==> src/rtl/alu_pkg.sv <==
// Shared ALU opcode constants and the multiply-controller state encoding.
package alu_pkg;

  localparam logic [1:0] ALU_OP_ADDSUB = 2'd0;
  localparam logic [1:0] ALU_OP_NAND   = 2'd1;
  localparam logic [1:0] ALU_OP_SLT    = 2'd2;
  localparam logic [1:0] ALU_OP_SHIFT  = 2'd3;

  typedef logic [2:0] state_t;

  localparam state_t S_IDLE = 3'd0;
  localparam state_t S_ADD  = 3'd1;
  localparam state_t S_SHL  = 3'd2;
  localparam state_t S_SHR  = 3'd3;
  localparam state_t S_DONE = 3'd4;

endpackage

==> src/rtl/alu_mul_seq.sv <==
// Shift-add 16x16 unsigned multiplier that borrows the shared ALU one operation per cycle.
// Produces the low half of the product and a sticky flag for accumulation wrap.
module alu_mul_seq
  import alu_pkg::*;
#(
  parameter int WIDTH      = 16,
  parameter bit EARLY_EXIT = 1'b1
) (
  input  logic             CLK,
  input  logic             RST_N,
  input  logic             START,
  input  logic [WIDTH-1:0] A_IN,
  input  logic [WIDTH-1:0] B_IN,
  output logic             READY,
  output logic             DONE,
  output logic [WIDTH-1:0] PRODUCT,
  output logic             CARRY,
  output logic [WIDTH-1:0] ALU_A,
  output logic [WIDTH-1:0] ALU_B,
  output logic [3:0]       ALU_SHAMT,
  output logic [1:0]       ALU_OP,
  output logic             ALU_SUB,
  output logic             ALU_ARI,
  output logic             ALU_LEF,
  input  logic [WIDTH-1:0] ALU_C,
  input  logic             ALU_ZERO
);

  state_t           state_q, state_d;
  logic [WIDTH-1:0] acc_q, acc_d;
  logic [WIDTH-1:0] mcand_q, mcand_d;
  logic [WIDTH-1:0] mplier_q, mplier_d;
  logic [3:0]       iter_q, iter_d;
  logic [WIDTH-1:0] product_q, product_d;
  logic             carry_q, carry_d;

  // NOTE: reset is sampled on the clock edge, so it lives inside the clocked branch, not the sensitivity list.
  always_ff @(posedge CLK) begin
    if (!RST_N) begin
      state_q   <= S_IDLE;
      acc_q     <= '0;
      mcand_q   <= '0;
      mplier_q  <= '0;
      iter_q    <= '0;
      product_q <= '0;
      carry_q   <= 1'b0;
    end else begin
      state_q   <= state_d;
      acc_q     <= acc_d;
      mcand_q   <= mcand_d;
      mplier_q  <= mplier_d;
      iter_q    <= iter_d;
      product_q <= product_d;
      carry_q   <= carry_d;
    end
  end

  // NOTE: every combinational output gets a default first so no path leaves it unassigned (no latch).
  always_comb begin
    state_d   = state_q;
    acc_d     = acc_q;
    mcand_d   = mcand_q;
    mplier_d  = mplier_q;
    iter_d    = iter_q;
    carry_d   = carry_q;
    product_d = product_q;
    case (state_q)
      S_IDLE: begin
        if (START) begin
          mcand_d  = A_IN;
          mplier_d = B_IN;
          acc_d    = '0;
          iter_d   = '0;
          carry_d  = 1'b0;
          if (B_IN == '0)  state_d = S_DONE;
          else if (B_IN[0]) state_d = S_ADD;
          else              state_d = S_SHL;
        end
      end
      S_ADD: begin
        acc_d   = ALU_C;
        carry_d = carry_q | (ALU_C < acc_q);
        state_d = S_SHL;
      end
      S_SHL: begin
        mcand_d = ALU_C;
        state_d = S_SHR;
      end
      S_SHR: begin
        mplier_d = ALU_C;
        iter_d   = iter_q + 4'd1;
        if ((EARLY_EXIT && ALU_ZERO) || iter_q == 4'd15) state_d = S_DONE;
        else if (ALU_C[0])                              state_d = S_ADD;
        else                                            state_d = S_SHL;
      end
      S_DONE:  state_d = S_IDLE;
      default: state_d = S_IDLE;
    endcase
    // Latch the accumulator value that will be current in DONE (zero for a zero multiplier).
    if (state_d == S_DONE && state_q != S_DONE) product_d = acc_d;
  end

  always_comb begin
    ALU_A     = '0;
    ALU_B     = '0;
    ALU_SHAMT = 4'd0;
    ALU_OP    = ALU_OP_ADDSUB;
    ALU_SUB   = 1'b0;
    ALU_ARI   = 1'b0;
    ALU_LEF   = 1'b0;
    case (state_q)
      S_ADD: begin
        ALU_OP = ALU_OP_ADDSUB;
        ALU_A  = acc_q;
        ALU_B  = mcand_q;
      end
      S_SHL: begin
        ALU_OP    = ALU_OP_SHIFT;
        ALU_LEF   = 1'b1;
        ALU_SHAMT = 4'd1;
        ALU_A     = mcand_q;
      end
      S_SHR: begin
        ALU_OP    = ALU_OP_SHIFT;
        ALU_SHAMT = 4'd1;
        ALU_A     = mplier_q;
      end
      default: ;
    endcase
  end

  assign READY   = (state_q == S_IDLE);
  assign DONE    = (state_q == S_DONE);
  assign PRODUCT = product_q;
  assign CARRY   = carry_q;

endmodule

==> config.mk <==
export PLATFORM = ihp-sg13g2
export DESIGN_NAME = alu_mul_seq
export DESIGN_NICKNAME = d
export VERILOG_FILES = /design/src/rtl/alu_pkg.sv /design/src/rtl/alu_mul_seq.sv
export SDC_FILE = /design/constraint.sdc
export NUM_CORES = 1
export LEC_CHECK = 0
export ABC_CLOCK_PERIOD_IN_PS = 1600
export BUFFER_PORTS_ARGS = -buffer_cell sg13g2_buf_2
export CAP_MARGIN = 10
export CORE_UTILIZATION = 40
export CTS_CLUSTER_SIZE = 4
export DETAILED_ROUTE_END_ITERATION = 12
export GPL_ROUTABILITY_DRIVEN = 0
export PLACE_DENSITY = 0.72
export SKIP_CTS_REPAIR_TIMING = 1
export SLEW_MARGIN = 5
export SYNTH_ARGS = -nofsm -noshare
export SYNTH_HDL_FRONTEND = slang
export SYNTH_SLANG_ARGS = --single-unit
export TNS_END_PERCENT = 1
==> constraint.sdc <==
create_clock -name CLK -period 1.6 [get_ports CLK]
set_input_delay 0.24 -clock CLK [delete_from_list [all_inputs] [get_ports CLK]]
set_output_delay 0.24 -clock CLK [all_outputs]
set_load 0.05 [all_outputs]
==> ihp-sg13g2_excerpts/config.mk <==
# Excerpt of ihp-sg13g2/config.mk
# A value set with ?= is a default, which the design's own settings replace.
export DONT_USE_CELLS += \
sg13g2_lgcp_1 \
sg13g2_sighold \
sg13g2_slgcp_1 \
sg13g2_dfrbp_2
export IO_PLACER_V ?= Metal2
export IO_PLACER_H ?= Metal3
export CORE_MARGIN ?= 17.5
export PLACE_DENSITY ?= 0.65
export MIN_ROUTING_LAYER    ?= Metal2
export MAX_ROUTING_LAYER    ?= Metal5
==> ihp-sg13g2_excerpts/tech.lef <==
# Excerpt of ihp-sg13g2/lef/sg13g2_tech.lef
LAYER Metal1
  TYPE ROUTING ;
  DIRECTION HORIZONTAL ;
  PITCH 0.42 ;
  WIDTH 0.16 ;
END Metal1
LAYER Metal2
  TYPE ROUTING ;
  DIRECTION VERTICAL ;
  PITCH 0.48 ;
  WIDTH 0.20 ;
END Metal2
LAYER Metal3
  TYPE ROUTING ;
  DIRECTION HORIZONTAL ;
  PITCH 0.42 ;
  WIDTH 0.20 ;
END Metal3
LAYER Metal4
  TYPE ROUTING ;
  DIRECTION VERTICAL ;
  PITCH 0.48 ;
  WIDTH 0.20 ;
END Metal4
LAYER Metal5
  TYPE ROUTING ;
  DIRECTION HORIZONTAL ;
  PITCH 0.42 ;
  WIDTH 0.20 ;
END Metal5
# Excerpt of ihp-sg13g2/lef/sg13g2_stdcell.lef
SITE CoreSite
  CLASS CORE ;
  SIZE 0.48 BY 3.78 ;
END CoreSite
==> ihp-sg13g2_excerpts/setRC.tcl <==
# Excerpt of ihp-sg13g2/setRC.tcl
# Resistance in kohm and capacitance in pF, per um of wire. Final timing uses extracted values instead.
set_layer_rc -layer Metal2 -resistance 2.53519E-03 -capacitance 1.69121E-04
set_layer_rc -layer Metal3 -resistance 1.54329E-03 -capacitance 1.82832E-04
set_layer_rc -layer Metal4 -resistance 6.31424E-04 -capacitance 1.66454E-04
set_layer_rc -layer Metal5 -resistance 6.84051E-04 -capacitance 8.57431E-05
set_wire_rc -signal -resistance 2.07259E-03 -capacitance 1.73072E-04
set_wire_rc -clock -resistance 2.48603E-03 -capacitance 1.44812E-04
==> ihp-sg13g2_excerpts/cells.lib <==
/* Parts of the Liberty data used for synthesis and timing (excerpt, values as in the source). It
   holds, for a selection of cell families, the type with the most instances after synthesis of run
   1. Some cells of the worst setup path after synthesis of run 1 are included. Delay tables are
   given for some arcs of that path, cut to the rows and columns near its slews and loads. Of an
   arc's conditions, only those that set its delay on the path are kept. Other cells, attributes and
   tables are omitted. */
/* ihp-sg13g2/lib/sg13g2_stdcell_typ_1p20V_25C.lib */
library (sg13g2_stdcell_typ_1p20V_25C) {
  delay_model : table_lookup;
  capacitive_load_unit (1,pf);
  leakage_power_unit : "1pW";
  time_unit : "1ns";
  voltage_unit : "1V";
  input_threshold_pct_fall : 50;
  input_threshold_pct_rise : 50;
  nom_temperature : 25;
  nom_voltage : 1.2;
  output_threshold_pct_fall : 50;
  output_threshold_pct_rise : 50;
  slew_lower_threshold_pct_fall : 20;
  slew_lower_threshold_pct_rise : 20;
  slew_upper_threshold_pct_fall : 80;
  slew_upper_threshold_pct_rise : 80;
  operating_conditions (sg13g2_stdcell_typ_1p20V_25C) {
    process : 1;
    temperature : 25;
    voltage : 1.2;
  }
  lu_table_template (TIMING_DELAY_7x7ds1) {
    variable_1 : input_net_transition;
    variable_2 : total_output_net_capacitance;
  }
  cell (sg13g2_a22oi_1) {
    area : 10.8486;
    cell_leakage_power : 138.865;
    pin (Y) {
      direction : "output";
      function : "!((A1*A2)+(B1*B2))";
      timing () {
        related_pin : "A2";
        timing_sense : negative_unate;
        timing_type : combinational;
        when : "(A1 * B1)";
        cell_fall (TIMING_DELAY_7x7ds1) {
          index_1 ("0.0186, 0.0966, 0.174");
          index_2 ("0.001, 0.0234, 0.039");
          values ( \
            "0.0483823, 0.143352, 0.207556", \
            "0.0785711, 0.180684, 0.24529", \
            "0.0991092, 0.213344, 0.280313" \
          );
        }
      }
    }
    pin (A1) {
      direction : "input";
      capacitance : 0.00310361;
    }
    pin (A2) {
      direction : "input";
      capacitance : 0.00309569;
    }
    pin (B1) {
      direction : "input";
      capacitance : 0.00303787;
    }
    pin (B2) {
      direction : "input";
      capacitance : 0.00301539;
    }
  }
  cell (sg13g2_and2_1) {
    area : 9.072;
    cell_leakage_power : 137.61;
    pin (X) {
      direction : "output";
      function : "(A*B)";
    }
    pin (A) {
      direction : "input";
      capacitance : 0.00254256;
    }
    pin (B) {
      direction : "input";
      capacitance : 0.00253612;
    }
  }
  cell (sg13g2_buf_1) {
    area : 7.2576;
    pin (X) {
      direction : "output";
      function : "A";
      timing () {
        related_pin : "A";
        timing_sense : positive_unate;
        timing_type : combinational;
        cell_rise (TIMING_DELAY_7x7ds1) {
          index_1 ("0.0186, 0.0966");
          index_2 ("0.001, 0.0234, 0.039");
          values ( \
            "0.0497009, 0.115315, 0.158891", \
            "0.0829743, 0.149228, 0.192875" \
          );
        }
      }
    }
    pin (A) {
      direction : "input";
      capacitance : 0.00226339;
    }
  }
  cell (sg13g2_buf_8) {
    area : 23.5872;
    pin (X) {
      direction : "output";
      function : "A";
      timing () {
        related_pin : "A";
        timing_sense : positive_unate;
        timing_type : combinational;
        cell_rise (TIMING_DELAY_7x7ds1) {
          index_1 ("0.0186, 0.0966");
          index_2 ("0.001, 0.1872");
          values ( \
            "0.0558704, 0.128711", \
            "0.0936785, 0.167695" \
          );
        }
      }
    }
    pin (A) {
      direction : "input";
      capacitance : 0.00856578;
    }
  }
  cell (sg13g2_dfrbpq_1) {
    area : 48.9888;
    cell_leakage_power : 510.516;
    pin (Q) {
      direction : "output";
      function : "IQ";
      timing () {
        related_pin : "CLK";
        timing_sense : non_unate;
        timing_type : rising_edge;
        cell_rise (TIMING_DELAY_7x7ds1) {
          index_1 ("0.0186, 0.0966");
          index_2 ("0.001, 0.0234, 0.039");
          values ( \
            "0.156312, 0.221556, 0.264872", \
            "0.193883, 0.259702, 0.303134" \
          );
        }
      }
    }
    pin (CLK) {
      direction : "input";
      capacitance : 0.00276968;
    }
    pin (D) {
      direction : "input";
      capacitance : 0.00141962;
    }
    pin (RESET_B) {
      direction : "input";
      capacitance : 0.00508666;
    }
    ff (IQ,IQN) {
      clear : "RESET_B'";
      clocked_on : "CLK";
      next_state : "D";
    }
  }
  cell (sg13g2_mux2_1) {
    area : 18.144;
    cell_leakage_power : 246.339;
    pin (X) {
      direction : "output";
      function : "(!S*A0)+(S*A1)";
    }
    pin (A0) {
      direction : "input";
      capacitance : 0.00278055;
    }
    pin (A1) {
      direction : "input";
      capacitance : 0.00288461;
    }
    pin (S) {
      direction : "input";
      capacitance : 0.00505031;
    }
  }
  cell (sg13g2_nor2_1) {
    area : 7.2576;
    cell_leakage_power : 82.9235;
    pin (Y) {
      direction : "output";
      function : "!(A+B)";
    }
    pin (A) {
      direction : "input";
      capacitance : 0.00304068;
    }
    pin (B) {
      direction : "input";
      capacitance : 0.00291906;
    }
  }
  cell (sg13g2_nor2b_1) {
    area : 9.072;
    pin (Y) {
      direction : "output";
      function : "!(A+!B_N)";
      timing () {
        related_pin : "B_N";
        timing_sense : positive_unate;
        timing_type : combinational;
        cell_rise (TIMING_DELAY_7x7ds1) {
          index_1 ("0.0186, 0.0966, 0.174");
          index_2 ("0.001, 0.0234");
          values ( \
            "0.0718906, 0.203199", \
            "0.105429, 0.236985", \
            "0.126989, 0.258726" \
          );
        }
      }
    }
    pin (A) {
      direction : "input";
      capacitance : 0.00292348;
    }
    pin (B_N) {
      direction : "input";
      capacitance : 0.00226593;
    }
  }
}
==> Cells and area after synthesis of run 1, for the excerpt's cell types <==
{ "synth_cell_usage": {"columns": ["cell", "count", "total_area_um2"], "rows": [
  ["nor2_1", 104, 754.8],
  ["dfrbpq_1", 72, 3527.2],
  ["and2_1", 39, 353.8],
  ["mux2_1", 36, 653.2],
  ["a22oi_1", 34, 368.9],
  ["buf_1", 29, 210.5],
  ["nor2b_1", 8, 72.6],
  ["buf_8", 5, 117.9],
  ["types not in the excerpt (24)", 181, 1801.7],
  ["all cells", 508, 7860.5]
]} }

==> Cell delays on the worst setup path before layout of run 1 <==
No wires, ideal clock.
{ "synth_path_start": {"path_kind": "flip-flop to output port", "launch_clock_arrival_ns": 0.0000} }
{ "synth_arcs": {"columns": ["cell", "arc", "edges", "in_slew_ns", "fanout", "output_load_pF", "arc_delay_ns", "t_out_ns"], "rows": [
  ["dfrbpq_1", "CLK to Q", "rise to rise", 0.0000, 1, 0.0087, 0.1698, 0.1698],
  ["buf_8", "A to X", "rise to rise", 0.0467, 6, 0.0184, 0.0764, 0.2461],
  ["nor2b_1", "B_N to Y", "rise to rise", 0.0240, 1, 0.0023, 0.0818, 0.3279],
  ["buf_1", "A to X", "rise to rise", 0.0415, 7, 0.0212, 0.1188, 0.4467],
  ["buf_1", "A to X", "rise to rise", 0.0950, 10, 0.0315, 0.1711, 0.6178],
  ["a22oi_1", "A2 to Y", "rise to fall", 0.1365, 1, 0.0028, 0.0981, 0.7159],
  ["nor2_1", "B to Y", "fall to rise", 0.0661, 1, 0.0500, 0.3429, 1.0587]
]} }
{ "synth_path_end": {"arrival_time_ns": 1.0587, "required_time_ns": 1.3600, "setup_slack_ns": 0.3013} }

==> flow_metrics.env, run 1 <==
export IMPL_min_period_over_period_pct=93.86
export IMPL_setup_repair_after_global_routing_missed_its_margin="false"
export IMPL_power_density_nw_per_um2=544.5
export IMPL_floorplan_die_area_sq_um=30690
export IMPL_synth_comb_area_leader="simple AND/OR/NAND/NOR gates"
export IMPL_ys_types=32
export IMPL_worst_endpoint_required_ps=1360
export IMPL_detail_route_wl_per_cell_um=26.14
export IMPL_ant_nets=0
export IMPL_r2r_slack_ps=140
export IMPL_post_dp_hpwl_mm=15.37
export IMPL_result_of_the_run="finished, violations left"
export IMPL_cp_buffers_inverters=3
export IMPL_hold_viol_final=0
export IMPL_worst_slack_ps=98.24
export IMPL_critical_path_cell_chain="buf_4, buf_4, nand2_1, o21ai_1, a22oi_1, nor2_1, buf_4"
export IMPL_synth_xor_xnor_area_share_pct=0.9233
export IMPL_synth_compound_area_share_pct=11.62
export IMPL_instances_no_fill=727
export IMPL_ys_dominant_reg_cell="dfrbpq_1"
export IMPL_num_vias=4045
export IMPL_post_synth_cell_area_avg_sq_um=15.48
export IMPL_placement_setup_worst_slack_ps=-76.11
export IMPL_setup_worst_path_start_class="flop"
export IMPL_dr_pass1_iters=4
export IMPL_n_antenna_cell=0
export IMPL_clockBufferDepth=2
export IMPL_crit_reg2reg_launch="state_q[1]"
export IMPL_critical_path_top_cell_by_count="buf_4"
export IMPL_route_detailed_drc=0
export IMPL_p_leak_nw=607.9
export IMPL_final_net_count=773
export IMPL_cts_sinks=72
export IMPL_yosysWarnings=1
export IMPL_wp_data_arrival_ps=1260
export IMPL_chip_height_um=175.2
export IMPL_grt_start_max_net_pins=17
export IMPL_synth_seq_cells=72
export IMPL_cts_max_level=4
export IMPL_hold_path_class="in -> reg"
export IMPL_critical_path_class="reg -> out"
export IMPL_path_max_fanout=8
export IMPL_floorplan_rows=36
export IMPL_drt_total_wl_mm=19.00
export IMPL_whs_ps=130.5
export IMPL_wire_length_of_the_first_global_routing_pass_mm=29.09
export IMPL_grt_util_all_layers_pct=8.445
export IMPL_number_of_global_route_vias_before_repair=4215
export IMPL_design_core_area_sq_um=19010
export IMPL_r2r_end="PRODUCT[10]"
export IMPL_synth_area_mux_share_pct=8.310
export IMPL_tapcell_cnt=0
export IMPL_detailedRoute_firstIterationViolations=243
export IMPL_timing_max_transition_violations_final=0
export IMPL_maxCapViolations=0
export IMPL_finalClockSkew_ps=8.157
export IMPL_post_synth_instance_area_sq_um=7862
export IMPL_number_of_antenna_violations_at_the_first_check_in_global_routing=0
export IMPL_grt_overflow_total=0
export IMPL_drv_fanout=1
export IMPL_drive_above_1_share_pct=21.73
export IMPL_synthCells=508
export IMPL_top_level_ports=112
export IMPL_effective_utilization_at_floorplan_pct=41.36
export IMPL_max_stage_delay_ps=230
export IMPL_vdd_ir_drop_max_mv=4.936
export IMPL_critPathCaptureType="primary output"
export IMPL_cpLargestDelayFamily="buffers and inverters"
export IMPL_area_delta_synth_final_pct=30.09
export IMPL_final_period_minus_worst_setup_slack_ps=1502
export IMPL_worst_slew_pin_slew_ps=320.7
export IMPL_cts_tree="built"
export IMPL_critical_path_depth=7
export IMPL_buffer_ports_inserted=106
export IMPL_synthSimpleGateAreaFrac_pct=27.21
export IMPL_finalPower_mw=5.569
export IMPL_via_to_cell_ratio=5.564
export IMPL_worst_slew_margin_rel_pct=87.21
export IMPL_clk_root_buffer_cell="buf_8"
export IMPL_numCtsBuffers=17
export IMPL_capture_point_of_the_worst_path="ALU_A[5]"
export IMPL_die_w_um=175.2
export IMPL_placed_cells=699
export IMPL_r2r_cells=8
export IMPL_cp_slowest_cell="dfrbpq_2"
export IMPL_ys_seq_area_share_pct=44.87
export IMPL_worst_skew_pair_late_latency_ps=300
export IMPL_fmax_mhz=665.9
export IMPL_finalSetupViolations=0
export IMPL_final_setup_tns_ps=0
export IMPL_failed_checks="max-fanout violations"
export IMPL_critPathLaunch="state_q[1]"
export IMPL_worst_setup_hold_path_clk_slew_ps=30
[logic make-up after synthesis]
family,Yosys count
compound gates,90
other cells,2
buf+inv,60
simple gates,243
xor+xnor,5
flops,72
mux,36
[placed cells by master (no fill, tap or decap), drive strengths merged, types with 6 or more instances in the layout]
master / n
and2: 39
a221oi: 6
inv: 19
dfrbpq: 72
nand2b: 11
nand3: 11
nor3: 30
a21oi: 28
buf: 185
tiehi: 72
mux2: 36
o21ai: 21
a22oi: 34
nor2b: 9
nor2: 104
nand2: 25
[state kept, by name (all words and copies together) (netlist names)]
name	count
state_q	3
acc_q	16
CARRY	1
PRODUCT	16
iter_q	4
mcand_q	16
mplier_q	16
[worst min path at each step]
stage | endpoint | from | cells after the start
2_1_floorplan | iter_q[3] | iter_q[3] | 2
3_3_place_gp | iter_q[3] | iter_q[3] | 2
3_5_place_dp | iter_q[3] | iter_q[3] | 2
4_1_cts | iter_q[2] | RST_N | 2
5_1_grt | state_q[2] | RST_N | 2
6_report | iter_q[2] | RST_N | 2
[Yosys cell counts (8+ instances only)]
library cell,n,area share (%)
nor2_1,104,9.6
dfrbpq_1,72,45
and2_1,39,4.5
mux2_1,36,8.3
a22oi_1,34,4.7
buf_1,29,2.7
a21oi_1,28,3.2
nand2_1,24,2.2
o21ai_1,21,2.4
nor3_2,17,3.5
nor3_1,13,1.5
buf_2,12,1.4
inv_1,11,0.76
nand2b_1,11,1.3
nand3_1,11,1.3
nor2b_1,8,0.92
[layout make-up]
| type | count | area [sq um] |
|---|---|---|
| Sequential cell | 72 | 3531 |
| Clock buffer | 17 | 749.3 |
| Inverter | 11 | 59.88 |
| Multi-Input combinational cell | 374 | 3785 |
| Timing Repair Buffer | 168 | 1501 |
| Clock inverter | 8 | 43.55 |
| Tie cell | 77 | 558.8 |
| Fill cell | 1088 | 8780 |
[per-layer routing]
metal / vias up / routed length (um) / global-route usage [%]
Metal1: 2139 / - / -
Metal2: 1803 / 9749 / 21.19
Metal3: 101 / 8520 / 13.28
Metal4: 2 / 731 / 0.2064
Metal5: - / 3 / 0
[worst reg2reg max path: stages (launching register included)]
cell	delay (ps)
dfrbpq_2	230
nor2b_2	170
buf_1	100
nand2_2	120
o21ai_1	230
buf_2	160
buf_1	160
and2_1	140
nor3_2	30
[power by group]
group          switching [mW]  internal, mW
Combinational           0.472         0.301
Clock                   0.628          1.51
Sequential             0.0619          2.60
Total                    1.16          4.41
[stage by stage]
stage | util [%] | cell area, sq um
finish | 53.81 | 10230
detailed placement | 49.23 | 9357
floorplan | - | 8406
CTS | 53.40 | 10150
global route | 53.81 | 10230
global placement | 49.23 | 9357
Power figures use the tool's default switching activity.
==> run 2: changes to the inputs <==
Settings changed: SETUP_SLACK_MARGIN set to 0.4.
==> run 2 against run 1 <==
  * The flow still finishes with violations (max-fanout violations)
  * Largest power group unchanged
  * Register-to-register slack better by 90 ps
  * Power rose by 0.68%
  * Sequential share of layout area down 0.63 points
  * Worst hold slack better by 2.0 ps
==> flow_metrics.env, run 2 (synthesis gave the netlist of run 1 again) <==
export IMPL_result_of_the_run="finished, violations left"
export IMPL_tapcell_cnt=0
export IMPL_chip_height_um=175.2
export IMPL_clockBufferDepth=2
export IMPL_dr_pass1_iters=4
export IMPL_finalClockSkew_ps=10.27
export IMPL_post_dp_hpwl_mm=15.67
export IMPL_layout_common_cells="buf_2 (106), nor2_1 (97), tiehi (72), dfrbpq_1 (70), buf_1 (43)"
export IMPL_failed_checks="max-fanout violations"
export IMPL_critical_path_cell_chain="nor2b_2, buf_8, a22oi_1, nor2_2, buf_8"
export IMPL_final_net_count=774
export IMPL_vdd_ir_drop_max_mv=6.064
export IMPL_via_to_cell_ratio=5.652
export IMPL_die_w_um=175.2
export IMPL_cts_sinks=72
export IMPL_layout_commonest_cell="buf_2"
export IMPL_path_max_fanout=8
export IMPL_drive_above_1_share_pct=23.76
export IMPL_buffer_ports_inserted=106
export IMPL_finalSetupViolations=0
export IMPL_critical_path_top_cell_by_count="buf_8"
export IMPL_power_density_nw_per_um2=538.3
export IMPL_detailedRoute_firstIterationViolations=270
export IMPL_design_core_area_sq_um=19010
export IMPL_top_level_ports=112
export IMPL_max_stage_delay_ps=240
export IMPL_instances_no_fill=728
export IMPL_worst_slew_pin_slew_ps=295.7
export IMPL_placement_setup_worst_slack_ps=-4.520
export IMPL_num_vias=4115
export IMPL_n_antenna_cell=0
export IMPL_post_layout_utilization_of_the_core_pct=54.80
export IMPL_setup_repair_after_global_routing_missed_its_margin="true"
export IMPL_maxCapViolations=0
export IMPL_worst_slack_ps=157.6
export IMPL_post_route_cell_area_sq_um=10420
export IMPL_p_leak_nw=597.5
export IMPL_clk_root_buffer_cell="buf_8"
export IMPL_detail_route_wl_per_cell_um=26.81
export IMPL_grt_util_all_layers_pct=8.522
export IMPL_whs_ps=132.5
export IMPL_wire_length_of_the_first_global_routing_pass_mm=29.45
export IMPL_grtUsagemetal2_pct=21.04
export IMPL_setup_worst_path_start_class="flop"
export IMPL_ant_nets=0
export IMPL_hold_viol_final=0
export IMPL_cpLargestDelayFamily="simple AND/OR/NAND/NOR gates"
export IMPL_min_period_over_period_pct=90.15
export IMPL_number_of_global_route_vias_before_repair=4263
export IMPL_critPathCaptureType="primary output"
export IMPL_floorplan_rows=36
export IMPL_effective_utilization_at_floorplan_pct=41.36
export IMPL_grt_start_max_net_pins=17
export IMPL_drv_fanout=1
export IMPL_post_dp_cell_area_sq_um=9350
export IMPL_number_of_antenna_violations_at_the_first_check_in_global_routing=0
export IMPL_metal3_usage_pct=13.67
export IMPL_placed_cells=699
export IMPL_wp_data_arrival_ps=1200
export IMPL_area_delta_synth_final_pct=32.50
export IMPL_cp_buffers_inverters=2
export IMPL_timing_max_transition_violations_final=0
export IMPL_gr_max_usage_layer="Metal2"
export IMPL_worst_endpoint_required_ps=1360
export IMPL_worst_skew_pair_late_latency_ps=290
export IMPL_critical_path_class="reg -> out"
export IMPL_fmax_mhz=693.3
export IMPL_cts_max_level=4
export IMPL_drt_total_wl_mm=19.52
export IMPL_numCtsBuffers=17
export IMPL_cts_tree="built"
export IMPL_worst_setup_hold_path_clk_slew_ps=30
export IMPL_worst_slew_margin_rel_pct=88.21
export IMPL_floorplan_die_area_sq_um=30690
export IMPL_cp_slowest_cell="dfrbpq_2"
export IMPL_route_detailed_drc=0
export IMPL_hold_path_class="in -> reg"
export IMPL_grt_overflow_total=0
export IMPL_global_route_usage_metal4_pct=0.2064
export IMPL_final_period_minus_worst_setup_slack_ps=1442
export IMPL_final_setup_tns_ps=0
export IMPL_finalPower_mw=5.607
-- run 2: per-layer routing --
| layer | vias up | part of all wire [%] | wire length, um |
|---|---|---|---|
| Metal1 | 2146 | - | - |
| Metal2 | 1839 | 51 | 10030 |
| Metal3 | 127 | 44 | 8605 |
| Metal4 | 3 | 4.3 | 849 |
| Metal5 | - | 0.18 | 36 |
-- run 2: path summary, 6_finish.rpt --
kind                endpoint  slack (ps)       start  cells past startpoint
setup / recovery   ALU_A[14]         160  state_q[1]                      5
hold / removal     iter_q[2]         130       RST_N                      2
setup reg to reg  PRODUCT[4]         230  state_q[1]                      8
hold reg to reg    iter_q[3]         320   iter_q[3]                      2
-- run 2: cell type report --
class                           count  area, sq um
Clock buffer                       17        749.3
Clock inverter                      8        43.55
Fill cell                        1095         8591
Inverter                           11        59.88
Multi-Input combinational cell    374         3810
Sequential cell                    72         3531
Tie cell                           77        558.8
Timing Repair Buffer              169         1664
-- run 2: report_power, final --
group          switching, mW  internal, mW
sequential            0.0611          2.60
combinational          0.482         0.329
clock                  0.629          1.51
total                   1.17          4.43
==> run 3: changes to the inputs <==
Settings changed: ABC_CLOCK_PERIOD_IN_PS 1600 to 1200, PLACE_DENSITY 0.72 to 0.75.
Clock period 1.6 ns to 1.2 ns, I/O delays scaled along.
==> run 3 against run 2 <==
  * The flow finishes with violations (max-fanout violations, negative setup slack)
  * Combinational power is 54% higher
  * Final cell count is 5.6% higher
  * Critical path depth is 1 higher
  * First-iteration DRC count is 32% lower
  * Clock skew is 3.0 ps lower
==> flow_metrics.env, run 3 (synthesis gave the netlist of run 1 again) <==
export IMPL_result_of_the_run="finished, violations left"
export IMPL_failed_checks="max-fanout violations, negative setup slack"
export IMPL_die_w_um=175.2
export IMPL_setup_worst_path_start_class="flop"
export IMPL_tapcell_cnt=0
export IMPL_setup_repair_after_global_routing_missed_its_margin="true"
export IMPL_worst_slew_pin_slew_ps=320.8
export IMPL_timing_max_transition_violations_final=0
export IMPL_clockBufferDepth=2
export IMPL_cp_buffers_inverters=3
export IMPL_design_core_area_sq_um=19010
export IMPL_chip_height_um=175.2
export IMPL_cts_max_level=4
export IMPL_critical_path_class="reg -> out"
export IMPL_cts_tree="built"
export IMPL_path_max_fanout=8
export IMPL_worst_setup_hold_path_clk_slew_ps=30
export IMPL_dr_pass1_iters=4
export IMPL_grt_overflow_total=0
export IMPL_drive_above_1_share_pct=29.26
export IMPL_maxCapViolations=0
export IMPL_grt_start_max_net_pins=17
export IMPL_area_delta_synth_final_pct=44.29
export IMPL_worst_skew_pair_late_latency_ps=290
export IMPL_cpLargestDelayFamily="buffers and inverters"
export IMPL_via_to_cell_ratio=5.553
export IMPL_fillerInstances=995
export IMPL_n_antenna_cell=0
export IMPL_finalPower_mw=7.648
export IMPL_route_detailed_drc=0
export IMPL_drt_total_wl_mm=20.12
export IMPL_top_level_ports=112
export IMPL_effective_utilization_at_floorplan_pct=41.36
export IMPL_numCtsBuffers=17
export IMPL_floorplan_rows=36
export IMPL_detailedRoute_firstIterationViolations=184
export IMPL_layout_common_cells="nor2_1 (87), buf_2 (87), tiehi (72), dfrbpq_1 (65), buf_1 (57)"
export IMPL_ant_nets=0
export IMPL_fmax_mhz=742.4
export IMPL_vdd_ir_drop_max_mv=12.15
export IMPL_cp_slowest_cell="dfrbpq_2"
export IMPL_post_dp_hpwl_mm=16.12
export IMPL_min_period_over_period_pct=112.2
export IMPL_number_of_global_route_vias_before_repair=4403
export IMPL_hold_viol_final=0
export IMPL_post_dp_cell_area_sq_um=9800
export IMPL_critPathCaptureType="primary output"
export IMPL_final_period_minus_worst_setup_slack_ps=1347
export IMPL_floorplan_die_area_sq_um=30690
export IMPL_wire_length_of_the_first_global_routing_pass_mm=30.20
export IMPL_final_net_count=815
export IMPL_num_vias=4270
export IMPL_power_density_nw_per_um2=674.2
export IMPL_wp_data_arrival_ps=1170
export IMPL_post_route_cell_area_sq_um=11340
export IMPL_drv_fanout=1
export IMPL_buffer_ports_inserted=106
export IMPL_hold_path_class="in -> reg"
export IMPL_finalSetupViolations=35
export IMPL_cts_sinks=72
export IMPL_finalClockSkew_ps=7.235
export IMPL_multi_input_area_sq_um=3870
export IMPL_placement_setup_worst_slack_ps=-193.0
export IMPL_detail_route_wl_per_cell_um=26.17
export IMPL_p_leak_nw=572.2
export IMPL_post_layout_utilization_of_the_core_pct=59.68
export IMPL_number_of_antenna_violations_at_the_first_check_in_global_routing=0
export IMPL_clk_root_buffer_cell="buf_8"
export IMPL_regArea_sq_um=3540
export IMPL_max_stage_delay_ps=230
export IMPL_worst_endpoint_required_ps=1020
export IMPL_critical_path_cell_chain="buf_2, buf_8, mux2_1, a22oi_1, nor2_2, buf_4"
export IMPL_worst_slew_margin_rel_pct=87.21
export IMPL_worst_slack_ps=-146.9
export IMPL_grt_util_all_layers_pct=8.725
run 3: power breakdown:
part	internal, mW	total (mW)	switching, mW
combinational	0.577	1.25	0.672
sequential	3.46	3.54	0.0802
clock	2.01	2.85	0.843
total	6.05	7.65	1.60
run 3: cell type report:
class	instances	area share (%)
timing repair buffer	210	22.23
inverter	11	0.5278
tie	77	4.926
clock buffer	17	6.606
clock inverter	8	0.3839
multi-input combinational	374	34.12
sequential	72	31.21
run 3: final timing paths:
| kind | startpoint | end | slack, ps | cells after the start |
|---|---|---|---|---|
| max reg2reg | acc_q[0] | CARRY | -60 | 7 |
| min | RST_N | iter_q[2] | 80 | 2 |
| max | state_q[1] | ALU_A[10] | -150 | 6 |
| min reg2reg | iter_q[3] | iter_q[3] | 330 | 2 |
run 3: per-layer routing:
layer / global-route usage [%] / wire length [um]
Metal2: 21.55 / 10380
Metal3: 14.14 / 8868
Metal4: 0 / 870
Metal5: 0 / 0
run 3: stage by stage:
step	TNS (ps)	instances	hold slack, ps
after floorplan	-874.7	583	266.5
after global placement	-2329	738	299.5
after detailed placement	-3349	738	313.5
after CTS	-11030	763	66.72
after global routing	-6738	769	65.11
final	-3318	769	79.57
run 3: worst reg2reg max path, stage by stage, from the launching register on:
cell and delay (ps):
dfrbpq_1 170, nor2b_1 150, a221oi_1 100, a221oi_1 210, buf_2 130, o21ai_1 70, a21o_1 140, a221oi_1 130
